File: src/rtl/spi_slave_if_pkg.sv
// -----------------------------------------------------------------------------
// spi_slave_if_pkg
// Shared definitions for the SPI slave bus interface: configuration register
// bit positions, the empty-marker bit of the read data word, the byte shifted
// out when the master clocks with nothing queued, FIFO depth, the link state
// encoding and small bit-order helpers used by the shift datapath.
// -----------------------------------------------------------------------------
package spi_slave_if_pkg;

    // Configuration register layout (written from din[2:0] on cmd)
    localparam int CFG_CPHA   = 0;
    localparam int CFG_CPOL   = 1;
    localparam int CFG_ENDIAN = 2;   // 0: MSB first, 1: LSB first

    // dout[8] flags "no byte available" on a read
    localparam int DOUT_EMPTY_BIT = 8;

    // Shifted out to the master when the TX FIFO has nothing queued
    localparam logic [7:0] TX_UNDERRUN_FILL = 8'hFF;

    // Depth of both byte FIFOs (power of two)
    localparam int FIFO_DEPTH = 4;

    // FLUSH holds the link quiet after reset until SS has been seen high
    // through a refilled synchronizer, so a transfer in flight at reset is
    // never picked up half way.
    typedef enum logic [1:0] {
        ST_FLUSH,
        ST_IDLE,
        ST_XFER
    } link_state_t;

    // First bit on the wire for the selected bit order
    function automatic logic head_bit(input logic [7:0] b, input logic lsb_first);
        return lsb_first ? b[0] : b[7];
    endfunction

    // Drop the bit just presented; refill with ones so an idle line stays high
    function automatic logic [7:0] shift_out(input logic [7:0] b, input logic lsb_first);
        return lsb_first ? {1'b1, b[7:1]} : {b[6:0], 1'b1};
    endfunction

    // Accumulate a received bit so the first bit lands at the correct end
    function automatic logic [7:0] shift_in(input logic [7:0] b, input logic in_bit,
                                            input logic lsb_first);
        return lsb_first ? {in_bit, b[7:1]} : {b[6:0], in_bit};
    endfunction

endpackage

File: src/rtl/srl_fifo.sv
// -----------------------------------------------------------------------------
// srl_fifo
// Shift-register FIFO: a push shifts every entry one slot deeper, the head is
// read from the slot selected by the fill count. The storage has no reset so
// it maps onto shift-register primitives; only the count is reset.
//
// Parameters: WIDTH data width, DEPTH entries (power of two, >= 2)
// Ports:
//   clk, rst      clock, asynchronous active-high reset
//   push, din     write strobe and data (ignored when full)
//   pop           read strobe (ignored when empty)
//   dout          current head, valid while !empty
//   full, empty   status
// -----------------------------------------------------------------------------
module srl_fifo #(
    parameter int WIDTH = 8,
    parameter int DEPTH = 4
) (
    input  logic             clk,
    input  logic             rst,
    input  logic             push,
    input  logic [WIDTH-1:0] din,
    input  logic             pop,
    output logic [WIDTH-1:0] dout,
    output logic             full,
    output logic             empty
);

    localparam int CW = $clog2(DEPTH + 1);
    localparam int AW = $clog2(DEPTH);

    logic [WIDTH-1:0] mem [DEPTH];
    logic [CW-1:0]    count;
    logic [AW-1:0]    rd_idx;
    logic             do_push;
    logic             do_pop;

    assign do_push = push & ~full;
    assign do_pop  = pop & ~empty;
    assign full    = (count == CW'(DEPTH));
    assign empty   = (count == '0);

    // Oldest entry sits at count-1; the truncation wraps count==DEPTH to the
    // last slot, which is why DEPTH must be a power of two.
    assign rd_idx = count[AW-1:0] - 1'b1;
    assign dout   = empty ? '0 : mem[rd_idx];

    always_ff @(posedge clk or posedge rst) begin
        if (rst) begin
            count <= '0;
        end else begin
            case ({do_push, do_pop})
                2'b10:   count <= count + 1'b1;
                2'b01:   count <= count - 1'b1;
                default: count <= count;
            endcase
        end
    end

    // A simultaneous push and pop shifts in the new entry while the head
    // index stays put, which now addresses the next-oldest entry.
    always_ff @(posedge clk) begin
        if (do_push) begin
            mem[0] <= din;
            for (int i = 1; i < DEPTH; i++) begin
                mem[i] <= mem[i-1];
            end
        end
    end

endmodule

File: src/rtl/spi_slave_if.sv
// -----------------------------------------------------------------------------
// spi_slave_if
// SPI slave with an 8-bit bus interface. SCK, SS and MOSI are oversampled by
// clk through SYNC_STAGES flops; edges are found by comparing the last
// synchronizer stage with one extra flop. Mode (CPOL/CPHA) and bit order come
// from a config register that may only change while SS is deasserted.
// Transmit bytes queue in a TX FIFO, received bytes in an RX FIFO.
//
// Optional feature: define SPI_SLV_OVR_EN to make ovr a sticky overrun flag
// (set when a byte completes with the RX FIFO full, cleared by any cmd).
// Without it ovr is tied low and such bytes are dropped silently.
//
// Ports:
//   clk, rst              system clock, asynchronous active-high reset
//   din[7:0]              TX byte on wr; config on cmd (b0 CPHA, b1 CPOL,
//                         b2 0=MSB first / 1=LSB first)
//   cmd, wr, rd           config write, TX byte write, RX byte read strobes
//   dout[8:0]             {0,byte} during a successful rd, else {1,8'h00}
//   ack                   registered acknowledge, one cycle after a strobe
//   ovr                   RX overrun flag
//   spi_sck, spi_ss,
//   spi_mosi              from the external master (SS active low)
//   spi_miso, spi_miso_oe data to the master and its enable
// SCK must run at no more than clk/8.
// -----------------------------------------------------------------------------
module spi_slave_if
    import spi_slave_if_pkg::*;
#(
    parameter int SYNC_STAGES = 2
) (
    input  logic       clk,
    input  logic       rst,
    input  logic [7:0] din,
    input  logic       cmd,
    input  logic       wr,
    input  logic       rd,
    output logic [8:0] dout,
    output logic       ack,
    output logic       ovr,
    input  logic       spi_sck,
    input  logic       spi_ss,
    input  logic       spi_mosi,
    output logic       spi_miso,
    output logic       spi_miso_oe
);

    logic [SYNC_STAGES-1:0] sck_sync, ss_sync, mosi_sync;
    logic        sck_d, ss_d;
    logic        sck_s, ss_s, mosi_s;

    logic [2:0]  cfg;
    logic        cpha, cpol, endian;

    link_state_t state, state_next;
    logic [1:0]  flush_cnt;
    logic        flush_done;
    logic        ss_fall, ss_rise, in_xfer;

    logic        sck_rise, sck_fall, lead_edge, trail_edge;
    logic        sample, shift, byte_done, load;
    logic [2:0]  bit_cnt;
    logic [7:0]  tx_shift, rx_shift, rx_next, load_byte;
    logic        miso_q;

    logic        tx_push, tx_pop, tx_full, tx_empty;
    logic        rx_push, rx_pop, rx_full, rx_empty;
    logic [7:0]  tx_head, rx_head;

    // Synchronizers plus one edge-detect flop for SCK and SS, reset to the
    // idle bus levels.
    always_ff @(posedge clk or posedge rst) begin
        if (rst) begin
            sck_sync  <= '0;
            ss_sync   <= '1;
            mosi_sync <= '0;
            sck_d     <= 1'b0;
            ss_d      <= 1'b1;
        end else begin
            sck_sync  <= {sck_sync[SYNC_STAGES-2:0], spi_sck};
            ss_sync   <= {ss_sync[SYNC_STAGES-2:0], spi_ss};
            mosi_sync <= {mosi_sync[SYNC_STAGES-2:0], spi_mosi};
            sck_d     <= sck_s;
            ss_d      <= ss_s;
        end
    end

    assign sck_s  = sck_sync[SYNC_STAGES-1];
    assign ss_s   = ss_sync[SYNC_STAGES-1];
    assign mosi_s = mosi_sync[SYNC_STAGES-1];

    assign cpha   = cfg[CFG_CPHA];
    assign cpol   = cfg[CFG_CPOL];
    assign endian = cfg[CFG_ENDIAN];

    assign sck_rise   = sck_s & ~sck_d;
    assign sck_fall   = ~sck_s & sck_d;
    assign lead_edge  = cpol ? sck_fall : sck_rise;
    assign trail_edge = cpol ? sck_rise : sck_fall;

    // The synchronizer comes out of reset reading SS high, so a transfer
    // already running would look like a fresh SS fall. The flush counter
    // waits until the chain holds real pin samples before leaving FLUSH.
    assign flush_done = (flush_cnt == 2'(SYNC_STAGES));

    always_ff @(posedge clk or posedge rst) begin
        if (rst) begin
            state     <= ST_FLUSH;
            flush_cnt <= '0;
        end else begin
            state <= state_next;
            if (state == ST_FLUSH && !flush_done) begin
                flush_cnt <= flush_cnt + 1'b1;
            end
        end
    end

    // Link FSM: SS falling starts a frame, SS rising ends it.
    always_comb begin
        state_next = state;
        ss_fall    = 1'b0;
        ss_rise    = 1'b0;
        in_xfer    = 1'b0;
        case (state)
            ST_FLUSH: begin
                if (flush_done && ss_s) state_next = ST_IDLE;
            end
            ST_IDLE: begin
                if (ss_d && !ss_s) begin
                    ss_fall    = 1'b1;
                    state_next = ST_XFER;
                end
            end
            ST_XFER: begin
                if (ss_s) begin
                    ss_rise    = 1'b1;
                    state_next = ST_IDLE;
                end else begin
                    in_xfer = 1'b1;
                end
            end
            default: state_next = ST_FLUSH;
        endcase
    end

    // With CPHA=0 the first bit is already on MISO from the load, so the
    // trailing edge after the last sample (counter back at 0) must not shift.
    always_comb begin
        sample    = in_xfer & (cpha ? trail_edge : lead_edge);
        shift     = in_xfer & (cpha ? lead_edge : trail_edge) & (cpha | (bit_cnt != 3'd0));
        byte_done = sample & (bit_cnt == 3'd7);
        load      = ss_fall | byte_done;
        rx_next   = shift_in(rx_shift, mosi_s, endian);
        load_byte = tx_empty ? TX_UNDERRUN_FILL : tx_head;
    end

    assign tx_pop  = load & ~tx_empty;
    assign tx_push = wr & ~tx_full;
    assign rx_push = byte_done & ~rx_full;
    assign rx_pop  = rd & ~rx_empty;

    // Bit counter, receive accumulator and transmit shifter with MISO register.
    always_ff @(posedge clk or posedge rst) begin
        if (rst) begin
            bit_cnt  <= 3'd0;
            rx_shift <= 8'h00;
            tx_shift <= TX_UNDERRUN_FILL;
            miso_q   <= 1'b1;
        end else begin
            if (ss_fall || ss_rise) begin
                bit_cnt <= 3'd0;
            end else if (sample) begin
                bit_cnt <= bit_cnt + 1'b1;
            end

            if (sample) begin
                rx_shift <= rx_next;
            end

            if (load) begin
                if (!cpha) begin
                    miso_q   <= head_bit(load_byte, endian);
                    tx_shift <= shift_out(load_byte, endian);
                end else begin
                    tx_shift <= load_byte;
                end
            end else if (shift) begin
                miso_q   <= head_bit(tx_shift, endian);
                tx_shift <= shift_out(tx_shift, endian);
            end
        end
    end

    // Config changes are refused mid-frame but the strobe is still acked.
    always_ff @(posedge clk or posedge rst) begin
        if (rst) begin
            cfg <= 3'b000;
            ack <= 1'b0;
        end else begin
            ack <= tx_push | rd | cmd;
            if (cmd && ss_s) begin
                cfg <= din[2:0];
            end
        end
    end

`ifdef SPI_SLV_OVR_EN
    logic rx_drop;
    logic ovr_q;

    assign rx_drop = byte_done & rx_full;

    // Overrun wins over a cmd clear in the same cycle so no drop is missed.
    always_ff @(posedge clk or posedge rst) begin
        if (rst) begin
            ovr_q <= 1'b0;
        end else if (rx_drop) begin
            ovr_q <= 1'b1;
        end else if (cmd) begin
            ovr_q <= 1'b0;
        end
    end

    assign ovr = ovr_q;
`else
    assign ovr = 1'b0;
`endif

    always_comb begin
        dout = '0;
        if (rx_pop) begin
            dout[7:0] = rx_head;
        end else begin
            dout[DOUT_EMPTY_BIT] = 1'b1;
        end
    end

    assign spi_miso    = miso_q;
    assign spi_miso_oe = ~ss_s;

    srl_fifo #(.WIDTH(8), .DEPTH(FIFO_DEPTH)) u_tx_fifo (
        .clk   (clk),
        .rst   (rst),
        .push  (tx_push),
        .din   (din),
        .pop   (tx_pop),
        .dout  (tx_head),
        .full  (tx_full),
        .empty (tx_empty)
    );

    srl_fifo #(.WIDTH(8), .DEPTH(FIFO_DEPTH)) u_rx_fifo (
        .clk   (clk),
        .rst   (rst),
        .push  (rx_push),
        .din   (rx_next),
        .pop   (rx_pop),
        .dout  (rx_head),
        .full  (rx_full),
        .empty (rx_empty)
    );

endmodule
File: config.mk
export PLATFORM = ihp-sg13g2
export DESIGN_NAME = spi_slave_if
export DESIGN_NICKNAME = d
export VERILOG_FILES = /design/src/rtl/spi_slave_if_pkg.sv /design/src/rtl/srl_fifo.sv /design/src/rtl/spi_slave_if.sv
export SDC_FILE = /design/constraint.sdc
export NUM_CORES = 1
export LEC_CHECK = 0
export CAP_MARGIN = 10
export CORE_ASPECT_RATIO = 1.25
export CORE_UTILIZATION = 60
export DETAILED_ROUTE_END_ITERATION = 16
export DONT_BUFFER_PORTS = 1
export GPL_ROUTABILITY_DRIVEN = 1
export PLACE_DENSITY = 0.79
export SLEW_MARGIN = 30
export SYNTH_ARGS = -nofsm -noshare
export SYNTH_HDL_FRONTEND = slang
export SYNTH_SLANG_ARGS = --single-unit
File: constraint.sdc
create_clock -name clk -period 1.7 [get_ports clk]
set_input_delay 0.34 -clock clk [delete_from_list [all_inputs] [get_ports clk]]
set_output_delay 0.34 -clock clk [all_outputs]
set_load 0.01 [all_outputs]
File: ihp-sg13g2_excerpts/config.mk
# Some lines of ihp-sg13g2/config.mk
# The design's config.mk overrides what is set with ?=.
export DONT_USE_CELLS += \
sg13g2_lgcp_1 \
sg13g2_sighold \
sg13g2_slgcp_1 \
sg13g2_dfrbp_2
export IO_PLACER_V ?= Metal2
export IO_PLACER_H ?= Metal3
export MIN_ROUTING_LAYER    ?= Metal2
export MAX_ROUTING_LAYER    ?= Metal5
File: ihp-sg13g2_excerpts/tech.lef
# Some lines of ihp-sg13g2/lef/sg13g2_tech.lef
LAYER Metal2
  TYPE ROUTING ;
  DIRECTION VERTICAL ;
  PITCH 0.48 ;
  WIDTH 0.20 ;
END Metal2
LAYER Metal3
  TYPE ROUTING ;
  DIRECTION HORIZONTAL ;
  PITCH 0.42 ;
  WIDTH 0.20 ;
END Metal3
LAYER Metal4
  TYPE ROUTING ;
  DIRECTION VERTICAL ;
  PITCH 0.48 ;
  WIDTH 0.20 ;
END Metal4
LAYER Metal5
  TYPE ROUTING ;
  DIRECTION HORIZONTAL ;
  PITCH 0.42 ;
  WIDTH 0.20 ;
END Metal5
# Some lines of ihp-sg13g2/lef/sg13g2_stdcell.lef
SITE CoreSite
  CLASS CORE ;
  SIZE 0.48 BY 3.78 ;
END CoreSite
File: ihp-sg13g2_excerpts/setRC.tcl
# Some lines of ihp-sg13g2/setRC.tcl
# kohm/um and pF/um, for estimates until the routed wires are extracted.
set_layer_rc -layer Metal2 -resistance 2.53519E-03 -capacitance 1.69121E-04
set_layer_rc -layer Metal3 -resistance 1.54329E-03 -capacitance 1.82832E-04
set_layer_rc -layer Metal4 -resistance 6.31424E-04 -capacitance 1.66454E-04
set_layer_rc -layer Metal5 -resistance 6.84051E-04 -capacitance 8.57431E-05
set_wire_rc -signal -resistance 2.07259E-03 -capacitance 1.73072E-04
set_wire_rc -clock -resistance 2.48603E-03 -capacitance 1.44812E-04
File: ihp-sg13g2_excerpts/cells.lib
/* An excerpt, not the whole library; the values are those that the flow read. It holds, for a
   selection of cell families, the type with the most instances after synthesis (run 1). Some cells
   of the worst setup path after layout (run 1) are included. Delay tables are given for some arcs
   of that path, cut to the rows and columns near its slews and loads. Where several tables fit an
   arc's edges, the slowest sets its delay; tables that set no delay on this path are left out. The
   other tables are samples, cut to their first index points. Other cells, attributes and tables are
   omitted. */
/* ihp-sg13g2/lib/sg13g2_stdcell_typ_1p20V_25C.lib */
library (sg13g2_stdcell_typ_1p20V_25C) {
  delay_model : table_lookup;
  capacitive_load_unit (1,pf);
  leakage_power_unit : "1pW";
  time_unit : "1ns";
  voltage_unit : "1V";
  nom_temperature : 25;
  nom_voltage : 1.2;
  operating_conditions (sg13g2_stdcell_typ_1p20V_25C) {
    process : 1;
    temperature : 25;
    voltage : 1.2;
  }
  power_lut_template (POWER_7x7ds1) {
    variable_1 : input_transition_time;
    variable_2 : total_output_net_capacitance;
  }
  lu_table_template (TIMING_DELAY_7x7ds1) {
    variable_1 : input_net_transition;
    variable_2 : total_output_net_capacitance;
  }
  power_lut_template (passive_POWER_7x1ds1) {
    variable_1 : input_transition_time;
  }
  cell (sg13g2_a21oi_1) {
    area : 9.072;
    cell_leakage_power : 114.477;
    pin (Y) {
      direction : "output";
      function : "!((A1*A2)+B1)";
    }
    pin (A1) {
      direction : "input";
      capacitance : 0.00301392;
    }
    pin (A2) {
      direction : "input";
      capacitance : 0.00304949;
    }
    pin (B1) {
      direction : "input";
      capacitance : 0.00287829;
    }
  }
  cell (sg13g2_buf_2) {
    area : 9.072;
    pin (X) {
      direction : "output";
      function : "A";
      timing () {
        related_pin : "A";
        timing_sense : positive_unate;
        timing_type : combinational;
        cell_rise (TIMING_DELAY_7x7ds1) {
          index_1 ("0.0966, 0.174, 0.3294");
          index_2 ("0.0468, 0.078, 0.1296");
          values ( \
            "0.164723, 0.20844, 0.280341", \
            "0.190429, 0.234213, 0.306203", \
            "0.229717, 0.272788, 0.344359" \
          );
        }
      }
    }
    pin (A) {
      direction : "input";
      capacitance : 0.00261926;
    }
  }
  cell (sg13g2_dfrbpq_1) {
    area : 48.9888;
    cell_leakage_power : 510.516;
    pin (Q) {
      direction : "output";
      function : "IQ";
      timing () {
        related_pin : "CLK";
        timing_sense : non_unate;
        timing_type : rising_edge;
        cell_rise (TIMING_DELAY_7x7ds1) {
          index_1 ("0.0186, 0.0966, 0.174");
          index_2 ("0.039, 0.0648");
          values ( \
            "0.264872, 0.336742", \
            "0.303134, 0.374646", \
            "0.328671, 0.400172" \
          );
        }
      }
    }
    pin (CLK) {
      direction : "input";
      capacitance : 0.00276968;
      internal_power () {
        rise_power (passive_POWER_7x1ds1) {
          index_1 ("0.0186, 0.0966, 0.174");
          values ( \
            "0.0110468, 0.0106605, 0.0106869" \
          );
        }
      }
    }
    pin (D) {
      direction : "input";
      capacitance : 0.00141962;
    }
    pin (RESET_B) {
      direction : "input";
      capacitance : 0.00508666;
    }
    ff (IQ,IQN) {
      clear : "RESET_B'";
      clocked_on : "CLK";
      next_state : "D";
    }
  }
  cell (sg13g2_mux2_1) {
    area : 18.144;
    cell_leakage_power : 246.339;
    pin (X) {
      direction : "output";
      function : "(!S*A0)+(S*A1)";
      internal_power () {
        related_pin : "S";
        rise_power (POWER_7x7ds1) {
          index_1 ("0.0186, 0.0966, 0.174");
          index_2 ("0.001, 0.0234, 0.039");
          values ( \
            "0.00907677, 0.00945737, 0.00948487", \
            "0.00898543, 0.00934673, 0.00940513", \
            "0.00895423, 0.00924473, 0.00930633" \
          );
        }
      }
    }
    pin (A0) {
      direction : "input";
      capacitance : 0.00278055;
    }
    pin (A1) {
      direction : "input";
      capacitance : 0.00288461;
    }
    pin (S) {
      direction : "input";
      capacitance : 0.00505031;
    }
  }
  cell (sg13g2_mux4_1) {
    area : 38.1024;
    pin (X) {
      direction : "output";
      function : "(A0*(!S0*!S1))+(A1*(S0*!S1))+(A2*(!S0*S1))+(A3*(S0*S1))";
      timing () {
        related_pin : "S0";
        timing_sense : negative_unate;
        timing_type : combinational;
        when : "(A2 * !A3 * S1)";
        cell_fall (TIMING_DELAY_7x7ds1) {
          index_1 ("0.0966, 0.174");
          index_2 ("0.001, 0.0234");
          values ( \
            "0.234428, 0.315231", \
            "0.259685, 0.3404" \
          );
        }
      }
    }
    pin (A0) {
      direction : "input";
      capacitance : 0.0027824;
    }
    pin (A1) {
      direction : "input";
      capacitance : 0.00275974;
    }
    pin (A2) {
      direction : "input";
      capacitance : 0.00278105;
    }
    pin (A3) {
      direction : "input";
      capacitance : 0.00284281;
    }
    pin (S0) {
      direction : "input";
      capacitance : 0.00824878;
    }
    pin (S1) {
      direction : "input";
      capacitance : 0.00501805;
    }
  }
  cell (sg13g2_nor2b_1) {
    area : 9.072;
    cell_leakage_power : 130.258;
    pin (Y) {
      direction : "output";
      function : "!(A+!B_N)";
      timing () {
        related_pin : "B_N";
        timing_sense : positive_unate;
        timing_type : combinational;
        cell_fall (TIMING_DELAY_7x7ds1) {
          index_1 ("0.0186, 0.0966");
          index_2 ("0.001, 0.0234, 0.039");
          values ( \
            "0.0589287, 0.112919, 0.147915", \
            "0.0923238, 0.147495, 0.182569" \
          );
        }
      }
    }
    pin (A) {
      direction : "input";
      capacitance : 0.00292348;
    }
    pin (B_N) {
      direction : "input";
      capacitance : 0.00226593;
    }
  }
}
Word level (Yosys, flattened, before mapping)
Memories as Yosys holds them, arrays and structs flattened.
Cells that the tools add are included.
{"block": "word_totals", "word_cells": 118, "ff_bits": 42, "latch_bits": 0, "n_memories": 2, "mem_bits_ro": 0, "mem_bits_rw": 64, "out_inout_bits": 13, "inputBits": 16}
{"memory": "u_rx_fifo.mem", "depth": 4, "width": 8, "read_ports": 4, "rd_ports_with_merged_regs": 0, "wr": 4, "line_no": "srl_fifo.sv:32", "text": "logic [WIDTH-1:0] mem [DEPTH];"}
{"memory": "u_tx_fifo.mem", "depth": 4, "width": 8, "read_ports": 4, "rd_ports_with_merged_regs": 0, "wr": 4, "line_no": "srl_fifo.sv:32"}
{"block": "op_classes", "order_cmp": 0, "n_shift": 0, "n_eq_ne": 14, "n_addsub": 8, "div_mod_pow": 0, "muxes": 37, "reduce_logical": 17, "n_bitwise": 25, "mul": 0}
{"cell": "8-bit 2-to-1 mux", "count": 9}
{"cell": "1-bit 2-to-1 mux", "count": 20}
{"cell": "1-bit AND", "count": 14}
{"cell": "3-bit one-hot mux with 2 select lines", "count": 2}
{"cell": "3-bit by 1-bit adder with 3-bit output (second input constant)", "count": 3}
{"cell": "3-bit == test (second input constant)", "count": 3}
{"cell": "2-bit == test (second input constant)", "count": 4}
{"cell": "2-bit nonzero test", "count": 4}
{"cell": "1-bit inverter", "count": 7}
{"cell": "2-bit by 1-bit == test with 1-bit output (second input constant)", "count": 3}
{"cell": "3-bit zero test", "count": 2}
{"cell": "2-bit 2-to-1 mux", "count": 3}
{"cell": "3-bit 2-to-1 mux", "count": 2}
{"cell": "2-bit != test (second input constant)", "count": 3}
{"cell": "2-bit one-hot mux with 3 select lines", "count": 1}
{"cell": "3-bit by 1-bit subtractor with 3-bit output (second input constant)", "count": 2}
{"cell": "1-bit logical AND", "count": 4}
{"cell": "1-bit OR", "count": 4}
{"cell": "2-bit by 1-bit subtractor with 2-bit output (second input constant)", "count": 2}
{"cell": "3-bit AND reduction", "count": 1}
{"cell": "3-bit nonzero test", "count": 1}
{"cell": "2-bit by 1-bit adder with 2-bit output (second input constant)", "count": 1}
{"cell": "1-bit zero test", "count": 2}
{"cell": "2-bit zero test", "count": 1}
{"cell": "3 further kinds", "count": 3}

Longest topological paths before layout
Gate-level depths: netlist (run 1).
{"block": "depth", "word_depth": 11, "depth_mapped": 9, "mapped_depth_nobuf": 6}

Cells and area by module
A second synthesis (run 1) with hierarchy kept.
{"block": "unflattened", "cells_unflattened": 454, "area_unflattened_um2": 9687.0}
{"mod": "srl_fifo", "instances": 2, "area_each_um2": 3013.7, "cells_per_inst": 131}
{"mod": "spi_slave_if", "instances": 1, "area_each_um2": 3659.6, "cells_per_inst": 192}

Worst setup path after synthesis (run 1)
OpenSTA, ideal clock, no wires.
{"block": "synth_timing", "kind": "register to register", "from": "register cfg[1]", "to": "register miso_q (netlist: spi_miso)", "synth_period_minus_slack_ns": 1.196, "path_buffers": 2, "setup_time_ns": 0.138, "arrival_ns": 1.058, "setup_slack_ns": 0.504, "stages_incl_launch_ff": 8, "required_time_ns": 1.562, "path_cell_list": "dfrbpq_1 -> xnor2_1 -> mux2_2 -> a22oi_1 -> buf_4 -> buf_16 -> mux2_1 -> a221oi_1"}
{"block": "synth_via", "elab_chain_len": 7, "elab_cells_between_ends": 13}
{"item": "start, declared", "line_no": "spi_slave_if.sv:51", "text": "logic [2:0] cfg;"}
{"item": "start signal, assigned", "line_no": "spi_slave_if.sv:201", "text": "cfg <= din[2:0];"}
{"item": "1-bit 2-to-1 mux, on equally long branches", "line_no": "spi_slave_if.sv:97, spi_slave_if.sv:98"}
{"item": "1-bit 2-to-1 mux", "line_no": "spi_slave_if.sv:148", "text": "sample = in_xfer & (cpha ? trail_edge : lead_edge);"}
{"item": "1-bit AND", "line_no": "spi_slave_if.sv:148"}
{"item": "1-bit AND", "line_no": "spi_slave_if.sv:150", "text": "byte_done = sample & (bit_cnt == 3'd7);"}
{"item": "1-bit OR", "line_no": "spi_slave_if.sv:151", "text": "load = ss_fall | byte_done;"}
{"item": "2-bit != test (no line) / 2-bit nonzero test (equally long branches)"}
{"item": "2-bit AND reduction (no line)"}
{"item": "end signal, assigned", "line_no": "spi_slave_if.sv:181", "text": "miso_q <= head_bit(load_byte, endian);"}
{"item": "end signal, assigned", "line_no": "spi_slave_if.sv:187", "text": "miso_q <= head_bit(tx_shift, endian);"}
{"item": "end, declared", "line_no": "spi_slave_if.sv:63", "text": "logic miso_q;"}
Parallel ways exist; a longest one is shown, timed or not.
A chain may end at the register's enable or synchronous reset.

Worst setup path in the final report (run 1)
{"block": "layout_timing", "from": "register u_rx_fifo.count[0]", "to": "output dout[2]"}
{"block": "layout_via", "elab_chain_len": 4, "elab_cells_between_ends": 7}
{"item": "start, declared", "line_no": "srl_fifo.sv:33", "text": "logic [CW-1:0] count;"}
{"item": "start signal, assigned", "line_no": "srl_fifo.sv:53", "text": "2'b10: count <= count + 1'b1;"}
{"item": "start signal, assigned", "line_no": "srl_fifo.sv:54", "text": "2'b01: count <= count - 1'b1;"}
{"item": "start signal, assigned", "line_no": "srl_fifo.sv:55", "text": "default: count <= count;"}
{"item": "2-bit by 1-bit subtractor with 2-bit output / 3-bit zero test (equally long branches)", "line_no": "srl_fifo.sv:45, srl_fifo.sv:41"}
{"item": "memory read 4 x 8 bit / 1-bit inverter (equally long branches)"}
{"item": "8-bit 2-to-1 mux / 1-bit AND (equally long branches)", "line_no": "srl_fifo.sv:46, spi_slave_if.sv:159"}
{"item": "8-bit 2-to-1 mux (*)", "line_no": "spi_slave_if.sv:230", "text": "if (rx_pop) begin"}
{"item": "end, declared", "line_no": "spi_slave_if.sv:37", "text": "output logic [8:0] dout,"}
Mark *: on every way between the ends. The rest lies on a longest branch, timed or not.

Cells and area after synthesis (run 1), for the excerpt's cell types
{"cell_type": "dfrbpq_1", "count": 106, "total_area_um2": 5192.8}
{"cell_type": "mux2_1", "count": 69, "total_area_um2": 1251.9}
{"cell_type": "a21oi_1", "count": 33, "total_area_um2": 299.4}
{"cell_type": "nor2b_1", "count": 29, "total_area_um2": 263.1}
{"cell_type": "mux4_1", "count": 16, "total_area_um2": 609.6}
{"cell_type": "buf_2", "count": 15, "total_area_um2": 136.1}
{"cell_type": "other types (28)", "count": 171, "total_area_um2": 1645.5}
{"cell_type": "all cells", "count": 439, "total_area_um2": 9398.5}

Worst setup path after layout (run 1), arc by arc
Loads are pin plus wire capacitance. Wire resistance can move a delay away from a plain table lookup.
{"block": "layout_path_start", "kind": "register to output", "launch_clk_at_ns": 0.3405}
{"cell_type": "dfrbpq_1", "pins": "CLK to Q", "edge_in_out": "rise to rise", "input_wire_delay_ns": 0.0000, "in_slew_ns": 0.0353, "load_pF": 0.0423, "arc_delay_ns": 0.2820}
{"cell_type": "buf_2", "pins": "A to X", "edge_in_out": "rise to rise", "input_wire_delay_ns": 0.0004, "in_slew_ns": 0.1763, "load_pF": 0.0632, "arc_delay_ns": 0.2129}
{"cell_type": "mux4_1", "pins": "S0 to X", "edge_in_out": "rise to fall", "input_wire_delay_ns": 0.0015, "in_slew_ns": 0.1359, "load_pF": 0.0035, "arc_delay_ns": 0.2562}
{"cell_type": "nor2b_1", "pins": "B_N to Y", "edge_in_out": "fall to fall", "input_wire_delay_ns": 0.0000, "in_slew_ns": 0.0403, "load_pF": 0.0126, "arc_delay_ns": 0.0964}
{"block": "layout_capture", "arrival_ns": 1.1901, "required_time_ns": 1.3600, "setup_slack_ns": 0.1699}

==> out/metrics.cfg, run 1 <==
[status]
run_status=finished, violations left
violated_checks=max-fanout violations

[yosys]
post_synth_num_cell_types=34
netlist.top_cell.by_area=sg13g2_dfrbpq_1
post_synth_main_area_contributors=sg13g2_dfrbpq_1, sg13g2_mux2_1, sg13g2_mux4_1
yosys_warnings=1
yosysTopAreaCellShare_pct=55.3
synth.yosys.seq_area_share_pct=55.3
syn_area_um2=9400
synth_seq_cells=106
syn-instance-count=439
synthesis.area_per_instance_um2=21.4

[worst_setup_path]
worstSetupPathType=register to output pin
worst_setup_path_start_kind=register
cp_top_family=flip-flops
top_fanout_value_on_the_critical_path=8
critical_path_buf_inv_count=1
critical_path_cell_by_cell=buf_2, mux4_1, nor2b_1
cp_slowest_stage_delay_ps=280
critical_path_required_ps=1360
crit_slowest_cell=sg13g2_dfrbpq_1
timing.critical_path.to_type=output pin
arrival_ps=1190

[global_route]
antenna_violations_before_repair=0
number_of_global_route_vias_before_repair=3365
grt_start_max_net_pins=17
grt_pass1_wl_um=21000
overflow=0
grt_util_all_layers_pct=7.10

[route]
ant_nets=0
routedWlPerCell_um=23.4
vias=3254
drc_markers=0
wirelength_um=12700
drt-pass1-iter-count=4
routed_vias_inst=6.01
detailedRoute.firstIterationViolations=206

[placement]
pre_cts_ws_ps=258
portBuffers=0
globalplace.congestion=0.465
dp_cells=516
detailedPlacementHpwl_um=9690

[die]
top_level_ports=29
row_count=36
chipWidth_um=147
core-area_um2=15200
n_taps=0
die_extent_in_y_um=175
initial_core_util_pct=62.0
floorplan.die_area_um2=25700

[clock_tree]
clock_latency_ps=340
cts_sinks=106
clk_pin_slew_worst_setup_hold_paths_ps=40
tritoncts_buffer_count=17
cts_setup_buffers=0
clockBufferDepth=2
cts_max_level=4
tritoncts_clock_tree=done
cts_root_buf=sg13g2_buf_4

[cells_and_area]
layout.nets=553
finish.cell_count_without_fillers=541
layout.cells.most_common=sg13g2_dfrbpq_1
layout.core_utilization_pct=67.9
num_antenna_cells=0
drive_gt1_share_pct=6.28
syn_to_final_growth_pct=9.44
most-common-layout-cells=sg13g2_dfrbpq_1, sg13g2_mux2_1, sg13g2_tiehi, sg13g2_buf_1, sg13g2_a21oi_1

[sta]
finalHoldViolations=0
grt_setup_unrepaired=false
setup_tns_ps=0
timing.final.setup_violations=0
fin_skew_ps=7.07
remaining_max_slew_budget_at_the_tightest_pin_pct=84.7
max_freq_ghz=0.654
final_min_period_over_clock_period_pct=90.0
fanout_violations=1
hold-worst-slack_ps=45.3
final_critical_path_setup_slack_ps=170
final_max_slew_viol_count=0
tightest_slew_ps=384
period_needed_ps=1530

[power_and_ir_drop]
intPower_w=0.00577
total_leakage_power_nw=367
p_sw_share_pct=20.5
max-vdd-ir-drop_mv=6.07
comb_power_share_pct=21.5
power.clock.fraction_pct=18.0
p_switching_w=0.00149
power_density_nw_per_um2=706
share_of_power_burned_in_registers_pct=60.5

[hold_path]
hold_path_class=input pin to register

[job]
maxCapViolations=0

kinds of logic after synthesis:
family	after synthesis	share of synthesized area, %
other	2	0.154
DFF	106	55.3
AOI/OAI and AO/OA	67	6.79
muxes	86	20.0
and+or+nand+nor	126	11.7
xor gates and xnor gates	8	1.24
buffers and inverters	44	4.85
through the flow:
stage	total power [W]	cell area, um2
floorplan	0.00573	9860
global placement	0.00592	9820
detailed placement	0.00599	9820
CTS	0.00731	10200
global route	0.00759	10300
finish	0.00726	10300
power groups by stage:
stage	sequential (W)	combinational, W	clock, W
4_1_cts	0.00440	0.00157	0.00134
2_1_floorplan	0.00429	0.00144	0
3_5_place_dp	0.00444	0.00155	0
3_3_place_gp	0.00441	0.00152	0
6_report	0.00440	0.00156	0.00131
5_1_grt	0.00445	0.00170	0.00144
final timing paths:
kind	start	to	depth (start not counted)	slack, ps
max in group asynchronous	rst	u_tx_fifo.count[1]	3	960
max	u_rx_fifo.count[0]	dout[2]	3	170
min	spi_ss	ss_sync[0]	1	50
min reg2reg	mosi_sync[0]	mosi_sync[1]	0	190
min in group asynchronous	rst	flush_cnt[0]	1	270
max reg2reg	cfg[1]	tx_shift[5]	7	230
synth_stat cells, drive strengths merged:
cell type and count:
tiehi 1, dfrbpq 106, mux2 70, a21oi 33, buf 34, nor2b 31
mux4 16, xor2 2, nand2b 15, a22oi 3, nor3 9, and3 1
or3 1, o21ai 26, and2 5, a221oi 4, inv 10, nand2 24
nand3b 2, nor2 20, or2 1, a21o 1, xnor2 6, nand3 17
tielo 1
state kept, by name (all words and copies together), names as in the netlist, 3 cells and up:
register         count
tx_shift             8
bit_cnt              3
cfg                  3
u_tx_fifo.count      3
u_tx_fifo.mem       32
rx_shift             8
u_rx_fifo.mem       32
u_rx_fifo.count      3
routing by layer:
metal,track usage (%),vias up,wire length (um)
Metal2,19.8,1431,7420
Metal3,9.79,56,4890
Metal1,-,1767,-
Metal4,0,0,342
Metal5,0,-,0
final cells by class:
cell class / count / area [um2]
Sequential cell: 106 / 5190
Fill cell: 687 / 4870
Multi-Input combinational cell: 287 / 3740
Tie cell: 65 / 472
Timing Repair Buffer: 50 / 396
Clock buffer: 17 / 392
Inverter: 10 / 59.9
Clock inverter: 6 / 32.7
what timing repair did:
item                       in CTS  in global routing
gates cloned                    0                  0
setup endpoints to repair       2                  6
hold buffers                    0                  2
hold endpoints to repair        0                  2
gates resized for setup         1                  2
No activity file was read; power rests on OpenSTA's default activity.
==> run 2: changes to the inputs <==
Clock period 1.7 ns to 1.55 ns, I/O delays scaled along.
==> run 2 against run 1 <==
The flow still finishes with violations (max-fanout violations). Setup slack worse by 53 ps. Non-clock buffer count grew 1. Routed wire length grew 1.2%. Clock skew is 1.4 ps higher. Sequential share of layout area down 0.38 points. First-iteration DRC count shrank 8.3%. Global-route usage grew 0.17 points. Worst hold slack better by 33 ps. Critical path depth up 1. Critical path type unchanged.
==> out/metrics.cfg, run 2 (synthesized netlist as in run 1, its figures left out) <==
[route]
vias=3284  ; +0.92%
wirelength_um=12800  ; +1.2%
ant_nets=0  ; unchanged
detailedRoute.firstIterationViolations=189  ; -8.3%
drt-pass1-iter-count=4  ; unchanged
drc_markers=0  ; unchanged
routedWlPerCell_um=23.6  ; +0.98%
wl_metal3_um=4870  ; -0.57%
wl_metal4_um=145  ; -58%
wl_metal2_um=7800  ; +5.0%
routed_vias_inst=6.06  ; +0.74%

[worst_setup_path]
top_fanout_value_on_the_critical_path=8  ; unchanged
critical_path_cell_by_cell=buf_8, mux4_1, nor2b_1, buf_2
timing.critical_path.to_type=output pin
critical_path_buf_inv_count=2  ; +1
cp_top_family=flip-flops
arrival_ps=1120  ; -70 ps
reg2reg_depth=8  ; +1
worst_setup_path_start_kind=register
cp_slowest_stage_delay_ps=250  ; -30 ps
critical_path_required_ps=1240  ; -120 ps
crit_slowest_cell=sg13g2_dfrbpq_1
ff2ff_setup_slack_ps=140  ; -90 ps
r2r_end=tx_shift[6]
regToRegStartpoint=cfg[1]
worstSetupPathType=register to output pin

[sta]
fin_skew_ps=8.48  ; +1.40 ps
remaining_max_slew_budget_at_the_tightest_pin_pct=86.7  ; +2.0 points
fanout_violations=1  ; unchanged
tightest_slew_ps=334  ; -49.6 ps
final_min_period_over_clock_period_pct=92.5
final_max_slew_viol_count=0  ; unchanged
timing.final.setup_violations=0  ; unchanged
period_needed_ps=1430
max_freq_ghz=0.698
grt_setup_unrepaired=false
setup_tns_ps=0  ; unchanged
finalHoldViolations=0  ; unchanged

[clock_tree]
tritoncts_buffer_count=17  ; unchanged
cts_root_buf=sg13g2_buf_4
cts_max_level=4  ; unchanged
clk_pin_slew_worst_setup_hold_paths_ps=40  ; about the same
cts_sinks=106  ; unchanged
tritoncts_clock_tree=done
clockBufferDepth=2  ; unchanged
clock_latency_ps=340  ; about the same

[cells_and_area]
fillCellCount=677  ; -1.5%
finish.cell_count_without_fillers=542  ; +0.18%
layout.nets=554  ; +0.18%
reg.largest.list=u_rx_fifo.mem x32, u_tx_fifo.mem x32
syn_to_final_growth_pct=10.3
layout.core_utilization_pct=68.4  ; +0.54 points
num_antenna_cells=0  ; unchanged
most-common-layout-cells=sg13g2_dfrbpq_1, sg13g2_mux2_1, sg13g2_tiehi, sg13g2_buf_1, sg13g2_a21oi_1
design_area_um2=10400  ; +0.79%
drive_gt1_share_pct=7.20  ; +0.91 points
layout.cells.most_common=sg13g2_dfrbpq_1

[die]
chipWidth_um=147  ; unchanged
row_count=36  ; unchanged
core-area_um2=15200  ; unchanged
die_extent_in_y_um=175  ; unchanged
initial_core_util_pct=62.0  ; unchanged
floorplan.die_area_um2=25700  ; unchanged
top_level_ports=29  ; unchanged
n_taps=0  ; unchanged

[global_route]
grtUsagemetal2_pct=20.4  ; +0.62 points
grt.metal3_usage_pct=9.90  ; +0.11 points
overflow=0  ; unchanged
grt_start_max_net_pins=17  ; unchanged
busiest_layer=Metal2
grt.metal4_usage_pct=0  ; unchanged
grt_util_all_layers_pct=7.26  ; +0.17 points
grt_pass1_wl_um=21600  ; +2.8%
antenna_violations_before_repair=0  ; unchanged
number_of_global_route_vias_before_repair=3424  ; +1.8%

[hold_path]
hold_path_class=input pin to register
hold_path_startpoint=cmd
min_delay_worst_endpoint=ack
hold_crit_depth=1  ; unchanged

[placement]
dp_cells=514  ; -0.39%
globalplace.congestion=0.466  ; +0.24%
detailedPlacementHpwl_um=9820  ; +1.4%
portBuffers=0  ; unchanged
place_area_um2=9850  ; +0.31%

[job]
maxCapViolations=0  ; unchanged

[status]
run_status=finished, violations left
violated_checks=max-fanout violations

[power_and_ir_drop]
power_density_nw_per_um2=773  ; +9.5%
max-vdd-ir-drop_mv=6.53  ; +7.6%
design_power_total_w=0.00802  ; +10%
total_leakage_power_nw=364  ; -0.81%

[run 2: changes by cell type in the layout (fill, tap and decap cells not counted), sizes merged]
cell,previous run,this run
dlygate4sd3,2,3
[run 2: worst max path at each step]
stage	cells past startpoint	slack, ps	end	startpoint
4_1_cts	3	10	dout[3]	u_rx_fifo.count[0]
6_report	4	120	dout[6]	u_rx_fifo.count[1]
3_5_place_dp	8	150	tx_shift[6]	cfg[1]
3_3_place_gp	8	230	tx_shift[5]	cfg[1]
2_1_floorplan	1	300	ack	rst
5_1_grt	4	10	dout[6]	u_rx_fifo.count[1]
[run 2: worst reg2reg max path: stages, from the launching register on]
cell	delay [ps]
sg13g2_dfrbpq_1	230
sg13g2_xnor2_1	120
sg13g2_mux2_2	220
sg13g2_a22oi_1	230
sg13g2_buf_2	170
sg13g2_buf_1	130
sg13g2_a21oi_1	60
sg13g2_o21ai_1	50
sg13g2_nand3_1	80
[run 2: repair_timing]
action / in CTS / in global routing
setup endpoints to repair: 3 / 5
setup buffers: 2 / 0
gates resized for setup: 1 / 3
hold buffers: 3 / 0
endpoints found under the hold margin: 3 / 0
[run 2: metrics by stage]
stage,setup slack (ps),hold WS [ps]
2_1_floorplan,300,184
3_3_place_gp,231,184
3_5_place_dp,147,187
4_1_cts,13.7,55.4
5_1_grt,11.1,41.3
6_report,117,78.1
[run 2: where the power goes]
| group | total, W | internal, W | switching, W |
|---|---|---|---|
| clock network | 0.00143 | 0.000791 | 0.000640 |
| logic | 0.00177 | 0.00107 | 0.000700 |
| registers | 0.00482 | 0.00450 | 0.000316 |
| total | 0.00802 | 0.00636 | 0.00166 |
[run 2: final cells by class]
class / count / area (um2) / share of cell area [%]
clock inverter: 6 / 32.7 / 0.315
tie: 65 / 472 / 4.55
multi-input combinational: 287 / 3740 / 36.0
clock buffer: 17 / 392 / 3.78
inverter: 10 / 59.9 / 0.578
sequential: 106 / 5190 / 50.1
timing repair buffer: 51 / 481 / 4.64
[run 2: layer usage]
| layer | vias to the layer above | part of all wire, % |
|---|---|---|
| Metal2 | 1481 | 61 |
| Metal4 | 0 | 1.1 |
| Metal5 | - | 0 |
| Metal3 | 24 | 38 |
| Metal1 | 1779 | - |
==> run 3: changes to the inputs <==
Clock period 1.55 ns to 1.5 ns, I/O delays scaled along.
==> run 3 against run 2 <==
The flow still finishes with violations (max-fanout violations). Global-route usage is 0.089 points lower. Sequential share of layout area up 0.14 points. First-iteration DRC count up 16%. Via count grew 2.0%. Final cell count unchanged. Clock power increased by 3%. Final area fell by 0.28%. Die area unchanged. Total power grew 3.1%. Routed wire length fell by 0.71%. Largest cell class unchanged. Largest power group unchanged.
==> out/metrics.cfg, run 3 (synthesized netlist as in run 1, its figures left out) <==
[job]
maxCapViolations=0  ; unchanged

[sta]
final_min_period_over_clock_period_pct=93.0
tightest_slew_ps=317  ; -17.3 ps
remaining_max_slew_budget_at_the_tightest_pin_pct=87.4  ; +0.69 points
max_freq_ghz=0.717
grt_setup_unrepaired=false
period_needed_ps=1390
finalHoldViolations=0  ; unchanged
final_critical_path_setup_slack_ps=106  ; -10.9 ps
final_max_slew_viol_count=0  ; unchanged
fin_skew_ps=2.97  ; -5.50 ps
fanout_violations=1  ; unchanged
timing.final.setup_violations=0  ; unchanged
setup_tns_ps=0  ; unchanged

[clock_tree]
cts_sinks=106  ; unchanged
clock_latency_ps=340  ; about the same
cts_max_level=4  ; unchanged
clk_pin_slew_worst_setup_hold_paths_ps=40  ; about the same
cts_root_buf=sg13g2_buf_4
cts_setup_buffers=0  ; -2
tritoncts_clock_tree=done
tritoncts_buffer_count=17  ; unchanged
clockBufferDepth=2  ; unchanged

[worst_setup_path]
top_fanout_value_on_the_critical_path=8  ; unchanged
critical_path_buf_inv_count=1  ; -1
cp_top_family=multiplexers
reg2reg_depth=7  ; -1
worstSetupPathType=register to output pin
critical_path_required_ps=1200  ; -40 ps
r2r_end=u_rx_fifo.count[1]
arrival_ps=1090  ; -30 ps
cp_slowest_stage_delay_ps=240  ; about the same
worst_setup_path_start_kind=register
ff2ff_setup_slack_ps=190  ; +50 ps
critical_path_cell_by_cell=buf_4, mux4_1, nor2b_1
crit_slowest_cell=sg13g2_mux4_1
regToRegStartpoint=state[1]
timing.critical_path.to_type=output pin

[hold_path]
hold_path_class=input pin to register
hold_path_startpoint=cmd
min_delay_worst_endpoint=ack
hold_crit_depth=1  ; unchanged

[power_and_ir_drop]
max-vdd-ir-drop_mv=12.0  ; +85%
p_sw_share_pct=20.6  ; -0.089 points
power_density_nw_per_um2=799  ; +3.4%
p_switching_w=0.00170  ; +2.6%
power.clock.fraction_pct=17.8  ; about the same
comb_power_share_pct=22.1  ; about the same
design_power_total_w=0.00826  ; +3.1%
share_of_power_burned_in_registers_pct=60.1  ; about the same
total_leakage_power_nw=369  ; +1.2%
intPower_w=0.00656  ; +3.2%

[global_route]
number_of_global_route_vias_before_repair=3407  ; -0.50%
grt_start_max_net_pins=17  ; unchanged
overflow=0  ; unchanged
antenna_violations_before_repair=0  ; unchanged
grt_util_all_layers_pct=7.17  ; -0.089 points
grt_pass1_wl_um=21300  ; -1.6%

[placement]
portBuffers=0  ; unchanged
pre_cts_ws_ps=198  ; +51.3 ps
globalplace.congestion=0.464  ; -0.39%
detailedPlacementHpwl_um=9950  ; +1.3%

[route]
drc_markers=0  ; unchanged
drt-pass1-iter-count=4  ; unchanged
vias=3349  ; +2.0%
routed_vias_inst=6.18  ; +2.0%
wirelength_um=12700  ; -0.71%
routedWlPerCell_um=23.5  ; -0.71%
ant_nets=0  ; unchanged
detailedRoute.firstIterationViolations=219  ; +16%

[status]
run_status=finished, violations left
violated_checks=max-fanout violations

[cells_and_area]
num_antenna_cells=0  ; unchanged
syn_to_final_growth_pct=10.0
layout.cells.most_common=sg13g2_dfrbpq_1
layout.nets=554  ; unchanged
fillCellCount=663  ; -2.1%
most-common-layout-cells=sg13g2_dfrbpq_1, sg13g2_mux2_1, sg13g2_tiehi, sg13g2_buf_1, sg13g2_a21oi_1
drive_gt1_share_pct=6.83  ; -0.37 points
reg.largest.list=u_rx_fifo.mem x32, u_tx_fifo.mem x32
layout.core_utilization_pct=68.2  ; -0.19 points

[die]
core-area_um2=15200  ; unchanged
chipWidth_um=147  ; unchanged
floorplan.die_area_um2=25700  ; unchanged
die_extent_in_y_um=175  ; unchanged
top_level_ports=29  ; unchanged
row_count=36  ; unchanged
n_taps=0  ; unchanged
initial_core_util_pct=62.0  ; unchanged

==> run 3: worst max path at each step <==
| stage | startpoint | to | slack, ps | cells after the start |
|---|---|---|---|---|
| after floorplan | rst | ack | 260 | 1 |
| after global placement | state[0] | u_rx_fifo.count[1] | 240 | 7 |
| after detailed placement | state[0] | u_rx_fifo.count[1] | 200 | 7 |
| after CTS | u_rx_fifo.count[0] | dout[3] | 20 | 3 |
| after global routing | u_rx_fifo.count[0] | dout[6] | 3 | 4 |
| final | u_rx_fifo.count[0] | dout[2] | 110 | 3 |
==> run 3: layout make-up <==
| class | instances | area (um2) | share of cell area [%] |
|---|---|---|---|
| Sequential cell | 106 | 5190 | 50.2 |
| Multi-Input combinational cell | 287 | 3740 | 36.1 |
| Tie cell | 65 | 472 | 4.56 |
| Timing Repair Buffer | 51 | 452 | 4.37 |
| Clock buffer | 17 | 392 | 3.79 |
| Inverter | 10 | 59.9 | 0.579 |
| Clock inverter | 6 | 32.7 | 0.316 |
==> run 3: power by group through the flow <==
stage          clock [W]  combinational, W  sequential, W
6_report         0.00147           0.00183        0.00496
3_5_place_dp           0           0.00180        0.00501
2_1_floorplan          0           0.00163        0.00486
3_3_place_gp           0           0.00174        0.00498
4_1_cts          0.00151           0.00183        0.00497
5_1_grt          0.00161           0.00197        0.00502
==> run 3: what timing repair did <==
action	4_1_cts	5_1_grt
resized for setup	1	3
setup endpoints to repair	1	6
hold endpoints to repair	3	0
hold buffers	3	0
==> run 3: per-layer routing <==
| layer | vias up | global-route usage, % | wire, um |
|---|---|---|---|
| Metal5 | - | 0 | 9 |
| Metal4 | 2 | 0 | 253 |
| Metal3 | 70 | 10.0 | 4880 |
| Metal2 | 1504 | 19.8 | 7570 |
| Metal1 | 1773 | - | - |
==> run 3: per-stage QoR <==
stage / hold slack (ps) / instances / cell area, um2
after floorplan: 184 / 502 / 9860
after global placement: 184 / 516 / 9850
after detailed placement: 187 / 516 / 9850
after CTS: 61.3 / 542 / 10300
after global routing: 33.0 / 542 / 10300
final: 73.0 / 542 / 10300
